$ cat src/rtl/ddr3_avl_arbiter.sv
// Two-port Avalon arbiter in front of a DDR3 controller: video fetch (p0) and host/CSR (p1).
// Optional macro DDR3_ARB_RR_EN selects round-robin arbitration; otherwise p0 has fixed priority.
module ddr3_avl_arbiter #(
  parameter int ADDR_W    = 26,
  parameter int DATA_W    = 128,
  parameter int TAG_DEPTH = 8
) (
  input  logic              clk,
  input  logic              reset_n,
  input  logic              p0_read_req,
  input  logic              p0_write_req,
  input  logic [ADDR_W-1:0] p0_addr,
  input  logic [2:0]        p0_size,
  input  logic [DATA_W-1:0] p0_wr_data,
  output logic              p0_ready,
  output logic              p0_read_data_valid,
  output logic [DATA_W-1:0] p0_read_data,
  input  logic              p1_read_req,
  input  logic              p1_write_req,
  input  logic [ADDR_W-1:0] p1_addr,
  input  logic [2:0]        p1_size,
  input  logic [DATA_W-1:0] p1_wr_data,
  output logic              p1_ready,
  output logic              p1_read_data_valid,
  output logic [DATA_W-1:0] p1_read_data,
  input  logic              ddr3_avl_ready,
  output logic              ddr3_avl_burstbegin,
  output logic [ADDR_W-1:0] ddr3_avl_addr,
  output logic [2:0]        ddr3_avl_size,
  output logic [DATA_W-1:0] ddr3_avl_wr_data,
  output logic              ddr3_avl_read_req,
  output logic              ddr3_avl_write_req,
  input  logic              ddr3_avl_read_data_valid,
  input  logic [DATA_W-1:0] ddr3_avl_read_data,
  output logic              err_orphan
);

  localparam int PW = $clog2(TAG_DEPTH);
  localparam logic [PW:0] PTR_ONE = 1;

  typedef enum logic [1:0] {IDLE, RD_CMD, WR_BURST} state_t;

  state_t            r_state, w_state_nxt;
  logic              r_port;
  logic [ADDR_W-1:0] r_addr;
  logic [2:0]        r_size;
  logic [2:0]        r_beat;
  logic              r_first;
  logic              r_err;

  // Tag FIFO entry: {port, burst size}; one entry per outstanding read burst
  logic [3:0]        r_tag_mem [TAG_DEPTH];
  logic [PW:0]       r_wr_ptr, r_rd_ptr;
  logic [2:0]        r_rd_beat;

  logic              w_empty, w_full;
  logic [3:0]        w_head;
  logic              w_head_port;
  logic [2:0]        w_head_size;
  logic              w_rd_vld, w_push, w_pop;

  logic [1:0]        w_rd_ok, w_elig;
  logic              w_pri, w_win, w_grant;
  logic [ADDR_W-1:0] w_addr_sel;
  logic [2:0]        w_size_sel;
  logic              w_acc;

  assign w_empty     = (r_wr_ptr == r_rd_ptr);
  assign w_full      = (r_wr_ptr[PW] != r_rd_ptr[PW]) &&
                       (r_wr_ptr[PW-1:0] == r_rd_ptr[PW-1:0]);
  assign w_head      = r_tag_mem[r_rd_ptr[PW-1:0]];
  assign w_head_port = w_head[3];
  assign w_head_size = w_head[2:0];
  assign w_rd_vld    = ddr3_avl_read_data_valid & ~w_empty;
  assign w_pop       = w_rd_vld && (r_rd_beat == w_head_size - 3'd1);
  assign w_push      = (r_state == RD_CMD) && ddr3_avl_ready;

  // A full tag FIFO blocks only reads; writes stay eligible
  assign w_rd_ok = {p1_read_req, p0_read_req} & {2{~w_full}};
  assign w_elig  = w_rd_ok | {p1_write_req, p0_write_req};

`ifdef DDR3_ARB_RR_EN
  logic r_rr_pri;
  assign w_pri = r_rr_pri;
  always_ff @(posedge clk or negedge reset_n) begin
    if (!reset_n)     r_rr_pri <= 1'b0;
    else if (w_grant) r_rr_pri <= ~w_win;
  end
`else
  assign w_pri = 1'b0;
`endif

  assign w_win      = w_elig[w_pri] ? w_pri : ~w_pri;
  assign w_addr_sel = w_win ? p1_addr : p0_addr;
  assign w_size_sel = w_win ? p1_size : p0_size;

  always_comb begin
    w_state_nxt = r_state;
    w_grant     = 1'b0;
    case (r_state)
      IDLE: begin
        if (|w_elig) begin
          w_grant     = 1'b1;
          w_state_nxt = w_rd_ok[w_win] ? RD_CMD : WR_BURST;
        end
      end
      RD_CMD:   if (ddr3_avl_ready) w_state_nxt = IDLE;
      WR_BURST: if (ddr3_avl_ready && (r_beat == r_size - 3'd1)) w_state_nxt = IDLE;
      default:  w_state_nxt = IDLE;
    endcase
  end

  always_ff @(posedge clk or negedge reset_n) begin
    if (!reset_n) begin
      r_state <= IDLE;
      r_port  <= 1'b0;
      r_addr  <= '0;
      r_size  <= '0;
      r_beat  <= '0;
      r_first <= 1'b0;
    end else begin
      r_state <= w_state_nxt;
      r_first <= w_grant;
      if (w_grant) begin
        r_port <= w_win;
        r_addr <= w_addr_sel;
        r_size <= (w_size_sel == 3'd0) ? 3'd1 : w_size_sel;
        r_beat <= '0;
      end else if ((r_state == WR_BURST) && ddr3_avl_ready) begin
        r_beat <= r_beat + 3'd1;
      end
    end
  end

  always_ff @(posedge clk) begin
    if (w_push) r_tag_mem[r_wr_ptr[PW-1:0]] <= {r_port, r_size};
  end

  always_ff @(posedge clk or negedge reset_n) begin
    if (!reset_n) begin
      r_wr_ptr  <= '0;
      r_rd_ptr  <= '0;
      r_rd_beat <= '0;
      r_err     <= 1'b0;
    end else begin
      if (w_push) r_wr_ptr <= r_wr_ptr + PTR_ONE;
      if (w_pop)  r_rd_ptr <= r_rd_ptr + PTR_ONE;
      if (w_rd_vld) r_rd_beat <= w_pop ? 3'd0 : r_rd_beat + 3'd1;
      if (ddr3_avl_read_data_valid && w_empty) r_err <= 1'b1;
    end
  end

  assign w_acc = (r_state != IDLE) && ddr3_avl_ready;

  assign p0_ready            = w_acc & ~r_port;
  assign p1_ready            = w_acc &  r_port;
  assign p0_read_data_valid  = w_rd_vld & ~w_head_port;
  assign p1_read_data_valid  = w_rd_vld &  w_head_port;
  // Read data is a broadcast, but held at zero while reset is asserted
  assign p0_read_data        = reset_n ? ddr3_avl_read_data : '0;
  assign p1_read_data        = reset_n ? ddr3_avl_read_data : '0;

  assign ddr3_avl_burstbegin = r_first;
  assign ddr3_avl_addr       = r_addr;
  assign ddr3_avl_size       = r_size;
  assign ddr3_avl_read_req   = (r_state == RD_CMD);
  assign ddr3_avl_write_req  = (r_state == WR_BURST);
  assign ddr3_avl_wr_data    = (r_state != WR_BURST) ? '0 : (r_port ? p1_wr_data : p0_wr_data);
  assign err_orphan          = r_err;

endmodule

$ cat config.mk
export PLATFORM = ihp-sg13g2
export DESIGN_NAME = ddr3_avl_arbiter
export DESIGN_NICKNAME = d
export VERILOG_FILES = /design/src/rtl/ddr3_avl_arbiter.sv
export SDC_FILE = /design/constraint.sdc
export NUM_CORES = 1
export LEC_CHECK = 0
export BUFFER_PORTS_ARGS = -buffer_cell sg13g2_buf_2
export CORE_AREA = 25 25 269 272
export CTS_BUF_LIST = sg13g2_buf_4 sg13g2_buf_8
export DETAILED_ROUTE_END_ITERATION = 8
export DIE_AREA = 0 0 294 297
export GPL_TIMING_DRIVEN = 0
export PLACE_DENSITY = 0.64
export SYNTH_ARGS = -nofsm -noshare
export SYNTH_HDL_FRONTEND = slang
export SYNTH_SLANG_ARGS = --single-unit
$ cat constraint.sdc
create_clock -name clk -period 1.55 [get_ports clk]
set_input_delay 0.155 -clock clk [delete_from_list [all_inputs] [get_ports clk]]
set_output_delay 0.155 -clock clk [all_outputs]
set_load 0.01 [all_outputs]
### Word level (Yosys, flattened, before mapping)

Memories as Yosys holds them, arrays and structs flattened.
Cells that the tools add are included.

* flip-flop bits (word level): 48
* RAM bits: 32
* bits of input ports: 450
* output and inout port bits: 421
* memories: 1

* add/sub/neg operators: 6
* $lt $le $gt $ge: 1
* equal/unequal tests: 11
* muxes and demuxes: 21
* bitwise logic cells: 11
* reductions and logical operators: 13

Memories
* r_tag_mem: words 8, width 4, read ports 1, clocked after memory_dff 0, write ports 1, RTL line 52 `logic [3:0] r_tag_mem [TAG_DEPTH];`

Operator list (number)
* 128-bit two-way mux: 3
* 26-bit two-way mux: 1
* 3-bit two-way mux: 5
* 3-bit == test: 3
* 4-bit by 1-bit adder with 4-bit output (second input constant): 2
* 2-bit two-way mux: 4
* 1-bit logical AND: 7
* 1-bit two-way mux: 7
* 3-bit by 1-bit adder with 3-bit output (second input constant): 2
* 2-bit != test (second input constant): 3
* 2-bit case mux with 3 select lines: 1
* 3-bit by 1-bit subtractor with 3-bit output (second input constant): 2
* 1-bit bitwise AND: 5
* 4-bit == test: 1
* 1-bit NOT: 4
* 2-bit nonzero test: 2
* 3-bit logical NOT: 1
* 3-bit AND reduction: 1
* 2-bit bitwise AND: 1
* 2-bit by 1-bit == test with 1-bit output (second input constant): 1
* 2-bit == test (second input constant): 1
* 2-bit logical NOT: 1
* 1-bit by 2-bit less-than comparator with 1-bit output (second input constant): 1
* 2-bit by 1-bit != test with 1-bit output (second input constant): 1
* 3 further kinds: 3

### Longest topological paths before layout

Gate-level depths: netlist of the first run.

* depth in word-level cells: 11
* mapped depth: 11
* gate-level depth less buffers: 7

### Worst setup path before layout of the first run

No wires, ideal clock.

* path type: reg-to-reg
* from: register r_rd_ptr[1]
* to: register r_rd_ptr[3]
* arrival time: 1.383 ns
* required time: 1.427 ns
* slack: 0.044 ns
* stages on the path, launching flop included: 10
* period minus slack after synthesis: 1.506 ns
* cell sequence: dfrbpq_1 > buf_16 > mux2_1 > mux4_1 > xnor2_1 > or4_1 > nand4_1 > buf_4 > nand4_1 > xnor2_1

* word-level cells in the longest chain between the ends: 4
* elaborated cells on any way between the ends: 8
* classes of those cells: 2 x add/sub; 2 x eq/ne; 2 x bitwise; 1 x reduce/logical; 1 x memory

Ends and longest elaborated chain
* start: declaration: RTL line 53 `logic [PW:0] r_wr_ptr, r_rd_ptr;`
* start signal: assignment: RTL line 147 `if (w_pop) r_rd_ptr <= r_rd_ptr + PTR_ONE;`
* memory read 8 x 4 bit / 4-bit == test (equally long branches)
* 3-bit by 1-bit subtractor with 3-bit output / 1-bit NOT (equally long branches): RTL line 75, 74
* 3-bit == test / 1-bit bitwise AND (equally long branches): RTL line 75, 74
* 1-bit logical AND: RTL line 75 `assign w_pop = w_rd_vld && (r_rd_beat == w_head_size - 3'd1);`

Parallel ways exist; a longest one is shown, timed or not.
A chain may end at the register's enable or synchronous reset.

### Worst setup path after layout of the first run

* from: register r_rd_ptr[0]
* to: register r_rd_ptr[1]

The elaborated chain is that of the path after synthesis.

==> results_dict.tcl, run 1 <==
set metrics [dict create \
    outcome "finished, violations left" \
    violations "max-fanout violations, negative setup slack" \
    finalClockSkew_ns 0.00621 \
    cp_data_required_time_ns 1.66 \
    critPathMaxFanout 7 \
    grt_max_degree 17 \
    fin_cells 2099 \
    viasPerCell 5.29 \
    syn_avg_cell_area_um2 12.0 \
    regToRegSetupSlack_ns -0.05 \
    critPathCaptureType "flip-flop" \
    power_mw 13.7 \
    area_growth_pct 80.3 \
    dp.cells 2061 \
    clkPwrFrac_pct 9.6 \
    p_leak_nw 2400 \
    mostFrequentLayoutCell "buf_2" \
    io_buffers 869 \
    insertedDiodeCount 0 \
    path_cells "buf_8 -> buf_16 -> buf_16 -> mux4_1 -> mux2_2 -> nand3b_1 -> or4_1 -> nand4_1 -> buf_4 -> buf_1 -> nand2_2 -> xnor2_1" \
    max-vdd-ir-drop_v 0.0157 \
    cts_made_buffers 17 \
    antenna_found_initial 0 \
    worst_slack_ns -0.0497 \
    power_frac_seq_pct 32.2 \
    fmax_ghz 0.625 \
    synth_cell_types 31 \
    dr_wl_metal4_mm 3.72 \
    hold_buffers 0 \
    wl_per_cell_um 37.9 \
    min_path_type "input port to flip-flop" \
    critical_path.slowest_cell "mux4_1" \
    crit_path_frequent_cell "buf_16" \
    wl_metal3_mm 38.1 \
    grt_pass1_vias 11234 \
    swShare_pct 36.1 \
    netlist_instances 1075 \
    ant_nets 0 \
    critical-path-max-stage-delay_ns 0.22 \
    yosys_register_bits 80 \
    clkTransAtPathRegs_ns 0.03 \
    taps 0 \
    yosys_warnings 1 \
    finalCritPeriodShare_pct 103 \
    comb_power_share_pct 58.1 \
    core_area_mm2 0.0589 \
    drive_above_1_share_pct 48.7 \
    seq_area_frac_synth_pct 30.5 \
    wl_mm 79.4 \
    worstSetupPathType "flip-flop to flip-flop" \
    final_nets 2551 \
    worst_pin_slew_ns 0.513 \
    num_vias 11095 \
    grt_pass1_wl_mm 103 \
    wl_metal2_mm 37.6 \
    post-dp-hpwl_mm 71.8 \
    rows 64 \
    crit_family "buffers and inverters" \
    ios 871 \
    hold_viol_final 0 \
    htreeDepth 4 \
    p_per_area_mw_per_mm2 591 \
    fill_cells 3864 \
    syn_area_mm2 0.0129 \
    layout_common_cells "buf_2 (908), nand2_1 (261), buf_1 (235)" \
    die_h_um 297 \
    cap_violations 0 \
    rsz0062_at_grt "true" \
    die_w_um 294 \
    die-area_mm2 0.0873 \
    critPathArrivalTime_ns 1.71 \
    drc_errors 0 \
    finalMaxSlewViolations 0 \
    clock_latency_ns 0.23 \
    start_util_pct 21.9 \
    drv_fanout 1 \
    gr-total-overflow 0 \
    start_kind "flip-flop" \
    setup_viol 3 \
    min_period_ns 1.60 \
    gp_congestion 0.703 \
    cts_tree "built" \
    root_buffer "buf_8" \
    drtIter0Drc 675 \
    slew-limit-headroom_pct 79.5 \
    cts.path.max_buffers 2 \
    crit_buf_inv 5 \
    clock_sinks 80 \
    power.internal_mw 8.76 \
    track_usage_pct 11.1 \
    drtPass1Iterations 4 \
    power_switching_mw 4.94 \
]
-- metal layers --
layer	share of wire [%]	up-vias	track usage, %
Metal5	0.074	-	0.0279
Metal4	4.7	6	0.585
Metal3	48	344	18.9
Metal2	47	5309	25.6
Metal1	-	5436	-
-- cells by family (layout without fill, tap and decap cells) --
logic type,Yosys count,after routing,synth area share (%)
and+or+nand+nor,504,504,31.6
other,1,32,0.0564
buffers and inverters,225,1218,13.8
muxes,47,47,7.77
DFF,80,80,30.5
AOI/OAI and AO/OA,197,197,14.0
xor gates and xnor gates,21,21,2.37
-- repair_timing --
item / 4_1_cts / 5_1_grt
endpoints found under the setup margin: 319 / 155
pin swaps: 14 / 10
gates resized for setup: 87 / 98
setup buffers: 15 / 11
-- final timing paths --
check                                          from                            to  cells after the start
max                         r_rd_ptr[0]$_DFFE_PN0P_       r_rd_ptr[1]$_DFFE_PN0P_                     12
min                        ddr3_avl_read_data_valid        err_orphan$_DFFE_PN0P_                      2
max reg2reg                 r_rd_ptr[0]$_DFFE_PN0P_       r_rd_ptr[1]$_DFFE_PN0P_                     12
min reg2reg                  r_state[0]$_DFFE_PN0P_        r_state[1]$_DFFE_PN0P_                      1
max in group asynchronous                   reset_n  ddr3_avl_size[0]$_DFFE_PN0P_                      5
min in group asynchronous                   reset_n      r_rd_beat[2]$_DFFE_PN0P_                      1
-- sequential cells by signal (all words and copies together) (netlist names) --
name                 cells
ddr3_avl_addr           26
ddr3_avl_burstbegin      1
ddr3_avl_size            3
err_orphan               1
r_beat                   3
r_port                   1
r_rd_beat                3
r_rd_ptr                 4
r_state                  2
r_tag_mem               32
r_wr_ptr                 4
-- cell usage after synthesis --
cell type	number	area [µm²]
nand2_1	262	1900
o21ai_1	3	27.2
and2_1	131	1190
nor4_1	2	21.8
a21o_1	2	25.4
nand3_1	5	45.4
or2_1	2	18.1
nor2b_1	33	299
buf_8	1	23.6
nor2_1	44	319
inv_1	6	32.7
dfrbpq_1	80	3920
nand3b_1	2	25.4
mux4_1	7	267
nor3_1	8	72.6
buf_1	196	1420
a22oi_1	2	21.7
and3_1	3	38.1
a21oi_1	190	1720
buf_16	2	90.7
mux2_2	4	79.8
or4_1	2	29.0
xor2_1	9	131
nand4_1	7	76.2
nand2b_1	2	18.1
buf_4	4	58.1
mux2_1	36	653
buf_2	16	145
tiehi	1	7.26
xnor2_1	12	174
nor2b_2	1	12.7
-- area by class of cell --
class / count / area [µm²] / share of cell area (%)
Tie cell: 32 / 232 / 1.00
Timing Repair Buffer: 977 / 9310 / 40.1
Clock buffer: 17 / 401 / 1.73
Sequential cell: 80 / 3920 / 16.9
Inverter: 6 / 34.5 / 0.149
Buffer: 218 / 1940 / 8.38
Multi-Input combinational cell: 769 / 7350 / 31.7
-- power by group through the flow --
| stage | clock network, mW | logic [mW] | registers, mW |
|---|---|---|---|
| after floorplan | 0 | 3.47 | 4.42 |
| after global placement | 0 | 6.12 | 4.39 |
| after detailed placement | 0 | 6.62 | 4.41 |
| after CTS | 1.34 | 7.21 | 4.40 |
| after global routing | 1.41 | 8.58 | 4.49 |
| final | 1.32 | 7.96 | 4.42 |
-- through the flow --
stage / setup TNS (ns) / instance area, µm² / hold WS, ns / utilization, % / setup slack, ns
after global placement: -44.12 / 21000 / 0.269 / 35.6 / -0.346
after CTS: -0.126 / 22500 / 0.117 / 38.3 / -0.0630
after global routing: -1.02 / 23200 / 0.110 / 39.4 / -0.166
after detailed placement: -49.85 / 21600 / 0.273 / 36.7 / -0.792
final: -0.106 / 23200 / 0.121 / 39.4 / -0.0497
after floorplan: 0 / 13100 / 0.251 / - / 0.0444
Power figures use the tool's default switching activity.
==> run 2, diff against run 1 <==
--- a/config.mk
+++ b/config.mk
@@ -12,6 +12,7 @@
 export DIE_AREA = 0 0 294 297
 export GPL_TIMING_DRIVEN = 0
 export PLACE_DENSITY = 0.64
+export SETUP_SLACK_MARGIN = 0.4
 export SYNTH_ARGS = -nofsm -noshare
 export SYNTH_HDL_FRONTEND = slang
 export SYNTH_SLANG_ARGS = --single-unit
==> run 2 against run 1 <==
Net effect:
- the run still ends with max-fanout violations, negative setup slack unresolved
- clock skew barely moved
- non-clock buffer count rose by 83
- fmax fell by 5.6%
- clock power rose by 8%
- cell count rose by 4.7%
==> results_dict.tcl, run 2 (synthesis gave the netlist of run 1 again) <==
set metrics [dict create \
    worst_pin_slew_ns 0.281 \
    drv_fanout 1 \
    drc_errors 0 \
    wl_per_cell_um 40.7 \
    finalCritPeriodShare_pct 109 \
    dr_wl_metal4_mm 5.92 \
    gp_congestion 0.737 \
    violations "max-fanout violations, negative setup slack" \
    p_leak_nw 2210 \
    regToRegSetupSlack_ns -0.15 \
    min_path_type "input port to flip-flop" \
    gr-total-overflow 0 \
    worst_r2r_endpoint "r_rd_ptr[3]$_DFFE_PN0P_" \
    rows 64 \
    insertedDiodeCount 0 \
    grt_pass1_vias 11650 \
    post-dp-hpwl_mm 75.2 \
    grt_max_degree 17 \
    wl_mm 89.4 \
    num_vias 12115 \
    p_per_area_mw_per_mm2 625 \
    setup_viol 8 \
    critPathCapture "r_rd_ptr[3]$_DFFE_PN0P_" \
    clkTransAtPathRegs_ns 0.03 \
    multi_input_area_mm2 0.00816 \
    track_usage_pct 12.2 \
    ff2ff_path_depth 10 \
    clock_latency_ns 0.23 \
    worst_slack_ns -0.145 \
    final_util_pct 49.4 \
    drtPass1Iterations 5 \
    ant_nets 0 \
    cap_violations 0 \
    finalClockSkew_ns 0.00593 \
    start_util_pct 21.9 \
    clock_sinks 80 \
    die_w_um 294 \
    root_buffer "buf_8" \
    grt_pass1_wl_mm 112 \
    io_buffers 869 \
    final_nets 2634 \
    antenna_found_initial 0 \
    critPathCaptureType "flip-flop" \
    wl_metal2_mm 41.9 \
    slew-limit-headroom_pct 88.8 \
    fmax_ghz 0.590 \
    hold_buffers 0 \
    die-area_mm2 0.0873 \
    start_kind "flip-flop" \
    cts_made_buffers 17 \
    wl_metal3_mm 41.2 \
    min_period_ns 1.70 \
    largest_register_ff_count 32 \
    area_growth_pct 126 \
    drtIter0Drc 1027 \
    max-vdd-ir-drop_v 0.00950 \
    htreeDepth 4 \
    drive_above_1_share_pct 59.9 \
    crit_start "r_rd_ptr[1]$_DFFE_PN0P_" \
    cts_tree "built" \
    rsz0062_at_grt "true" \
    hold_viol_final 0 \
    cp_data_required_time_ns 1.66 \
    core_area_mm2 0.0589 \
    worstSetupPathType "flip-flop to flip-flop" \
    fill_cells 3369 \
    critPathMaxFanout 4 \
    outcome "finished, violations left" \
    rr_startpoint "r_rd_ptr[1]$_DFFE_PN0P_" \
    viasPerCell 5.51 \
    highest-signal-layer "Metal5" \
    cts.path.max_buffers 2 \
    dp_slack_ns -0.792 \
    layout_common_cells "buf_2 (854), nand2_1 (252), buf_1 (193)" \
    seq_area_mm2 0.00393 \
    finalMaxSlewViolations 0 \
    taps 0 \
    mostFrequentLayoutCell "buf_2" \
    ios 871 \
    die_h_um 297 \
    critPathArrivalTime_ns 1.80 \
]
-- run 2: worst min-delay path by stage --
| stage | endpoint | cells past startpoint | start |
|---|---|---|---|
| after floorplan | ddr3_avl_addr[0]$_DFFE_PN0P_ | 0 | reset_n |
| after global placement | r_state[1]$_DFFE_PN0P_ | 1 | r_state[0]$_DFFE_PN0P_ |
| after detailed placement | r_state[1]$_DFFE_PN0P_ | 1 | r_state[0]$_DFFE_PN0P_ |
| after CTS | err_orphan$_DFFE_PN0P_ | 2 | ddr3_avl_read_data_valid |
| after global routing | err_orphan$_DFFE_PN0P_ | 2 | ddr3_avl_read_data_valid |
| final | err_orphan$_DFFE_PN0P_ | 2 | ddr3_avl_read_data_valid |
-- run 2: power breakdown --
part	switching [mW]	internal [mW]	total, mW
sequential	0.335	4.10	4.43
clock	0.592	0.828	1.42
combinational	5.34	6.99	12.3
-- run 2: layout make-up --
| cell class | instances | area share (%) |
|---|---|---|
| clock inverter | 15 | 0.281 |
| timing repair buffer | 1059 | 44.9 |
| buffer | 219 | 11.0 |
| clock buffer | 17 | 1.38 |
| tie | 32 | 0.798 |
| multi-input combinational | 769 | 28.0 |
| inverter | 6 | 0.137 |
| sequential | 80 | 13.5 |
-- run 2: critical path: stages, from the launching register on --
cell      delay (ns)
dfrbpq_2        0.21
buf_16          0.08
buf_16          0.06
mux2_1          0.15
mux4_1          0.21
xnor2_1         0.18
nand4_1         0.20
nand4_1         0.08
buf_4           0.11
nand4_1         0.15
xnor2_1         0.13
-- run 2: layer usage --
metal,GRT usage [%],vias up
Metal5,0.159,-
Metal4,0.935,18
Metal3,20.2,611
Metal2,28.0,5847
Metal1,-,5639
-- run 2: what timing repair did --
item | 4_1_cts | 5_1_grt
endpoints found under the setup margin | 470 | 341
pin swaps | 26 | 21
hold endpoints to repair | 0 | 0
gates cloned | 0 | 0
setup buffers | 50 | 53
gates resized for setup | 492 | 228
-- run 2: stage by stage --
step / TNS, ns / hold WS [ns] / total power, mW / cell area, µm² / std cells
2_1_floorplan: 0 / 0.251 / 8.33 / 13400 / 1106
3_3_place_gp: -45.15 / 0.271 / 11.0 / 21300 / 1975
3_5_place_dp: -104.10 / 0.275 / 11.6 / 21900 / 2062
4_1_cts: -0.222 / 0.119 / 16.4 / 26700 / 2144
5_1_grt: -2.62 / 0.126 / 18.9 / 29100 / 2197
6_report: -0.646 / 0.127 / 18.2 / 29100 / 2197
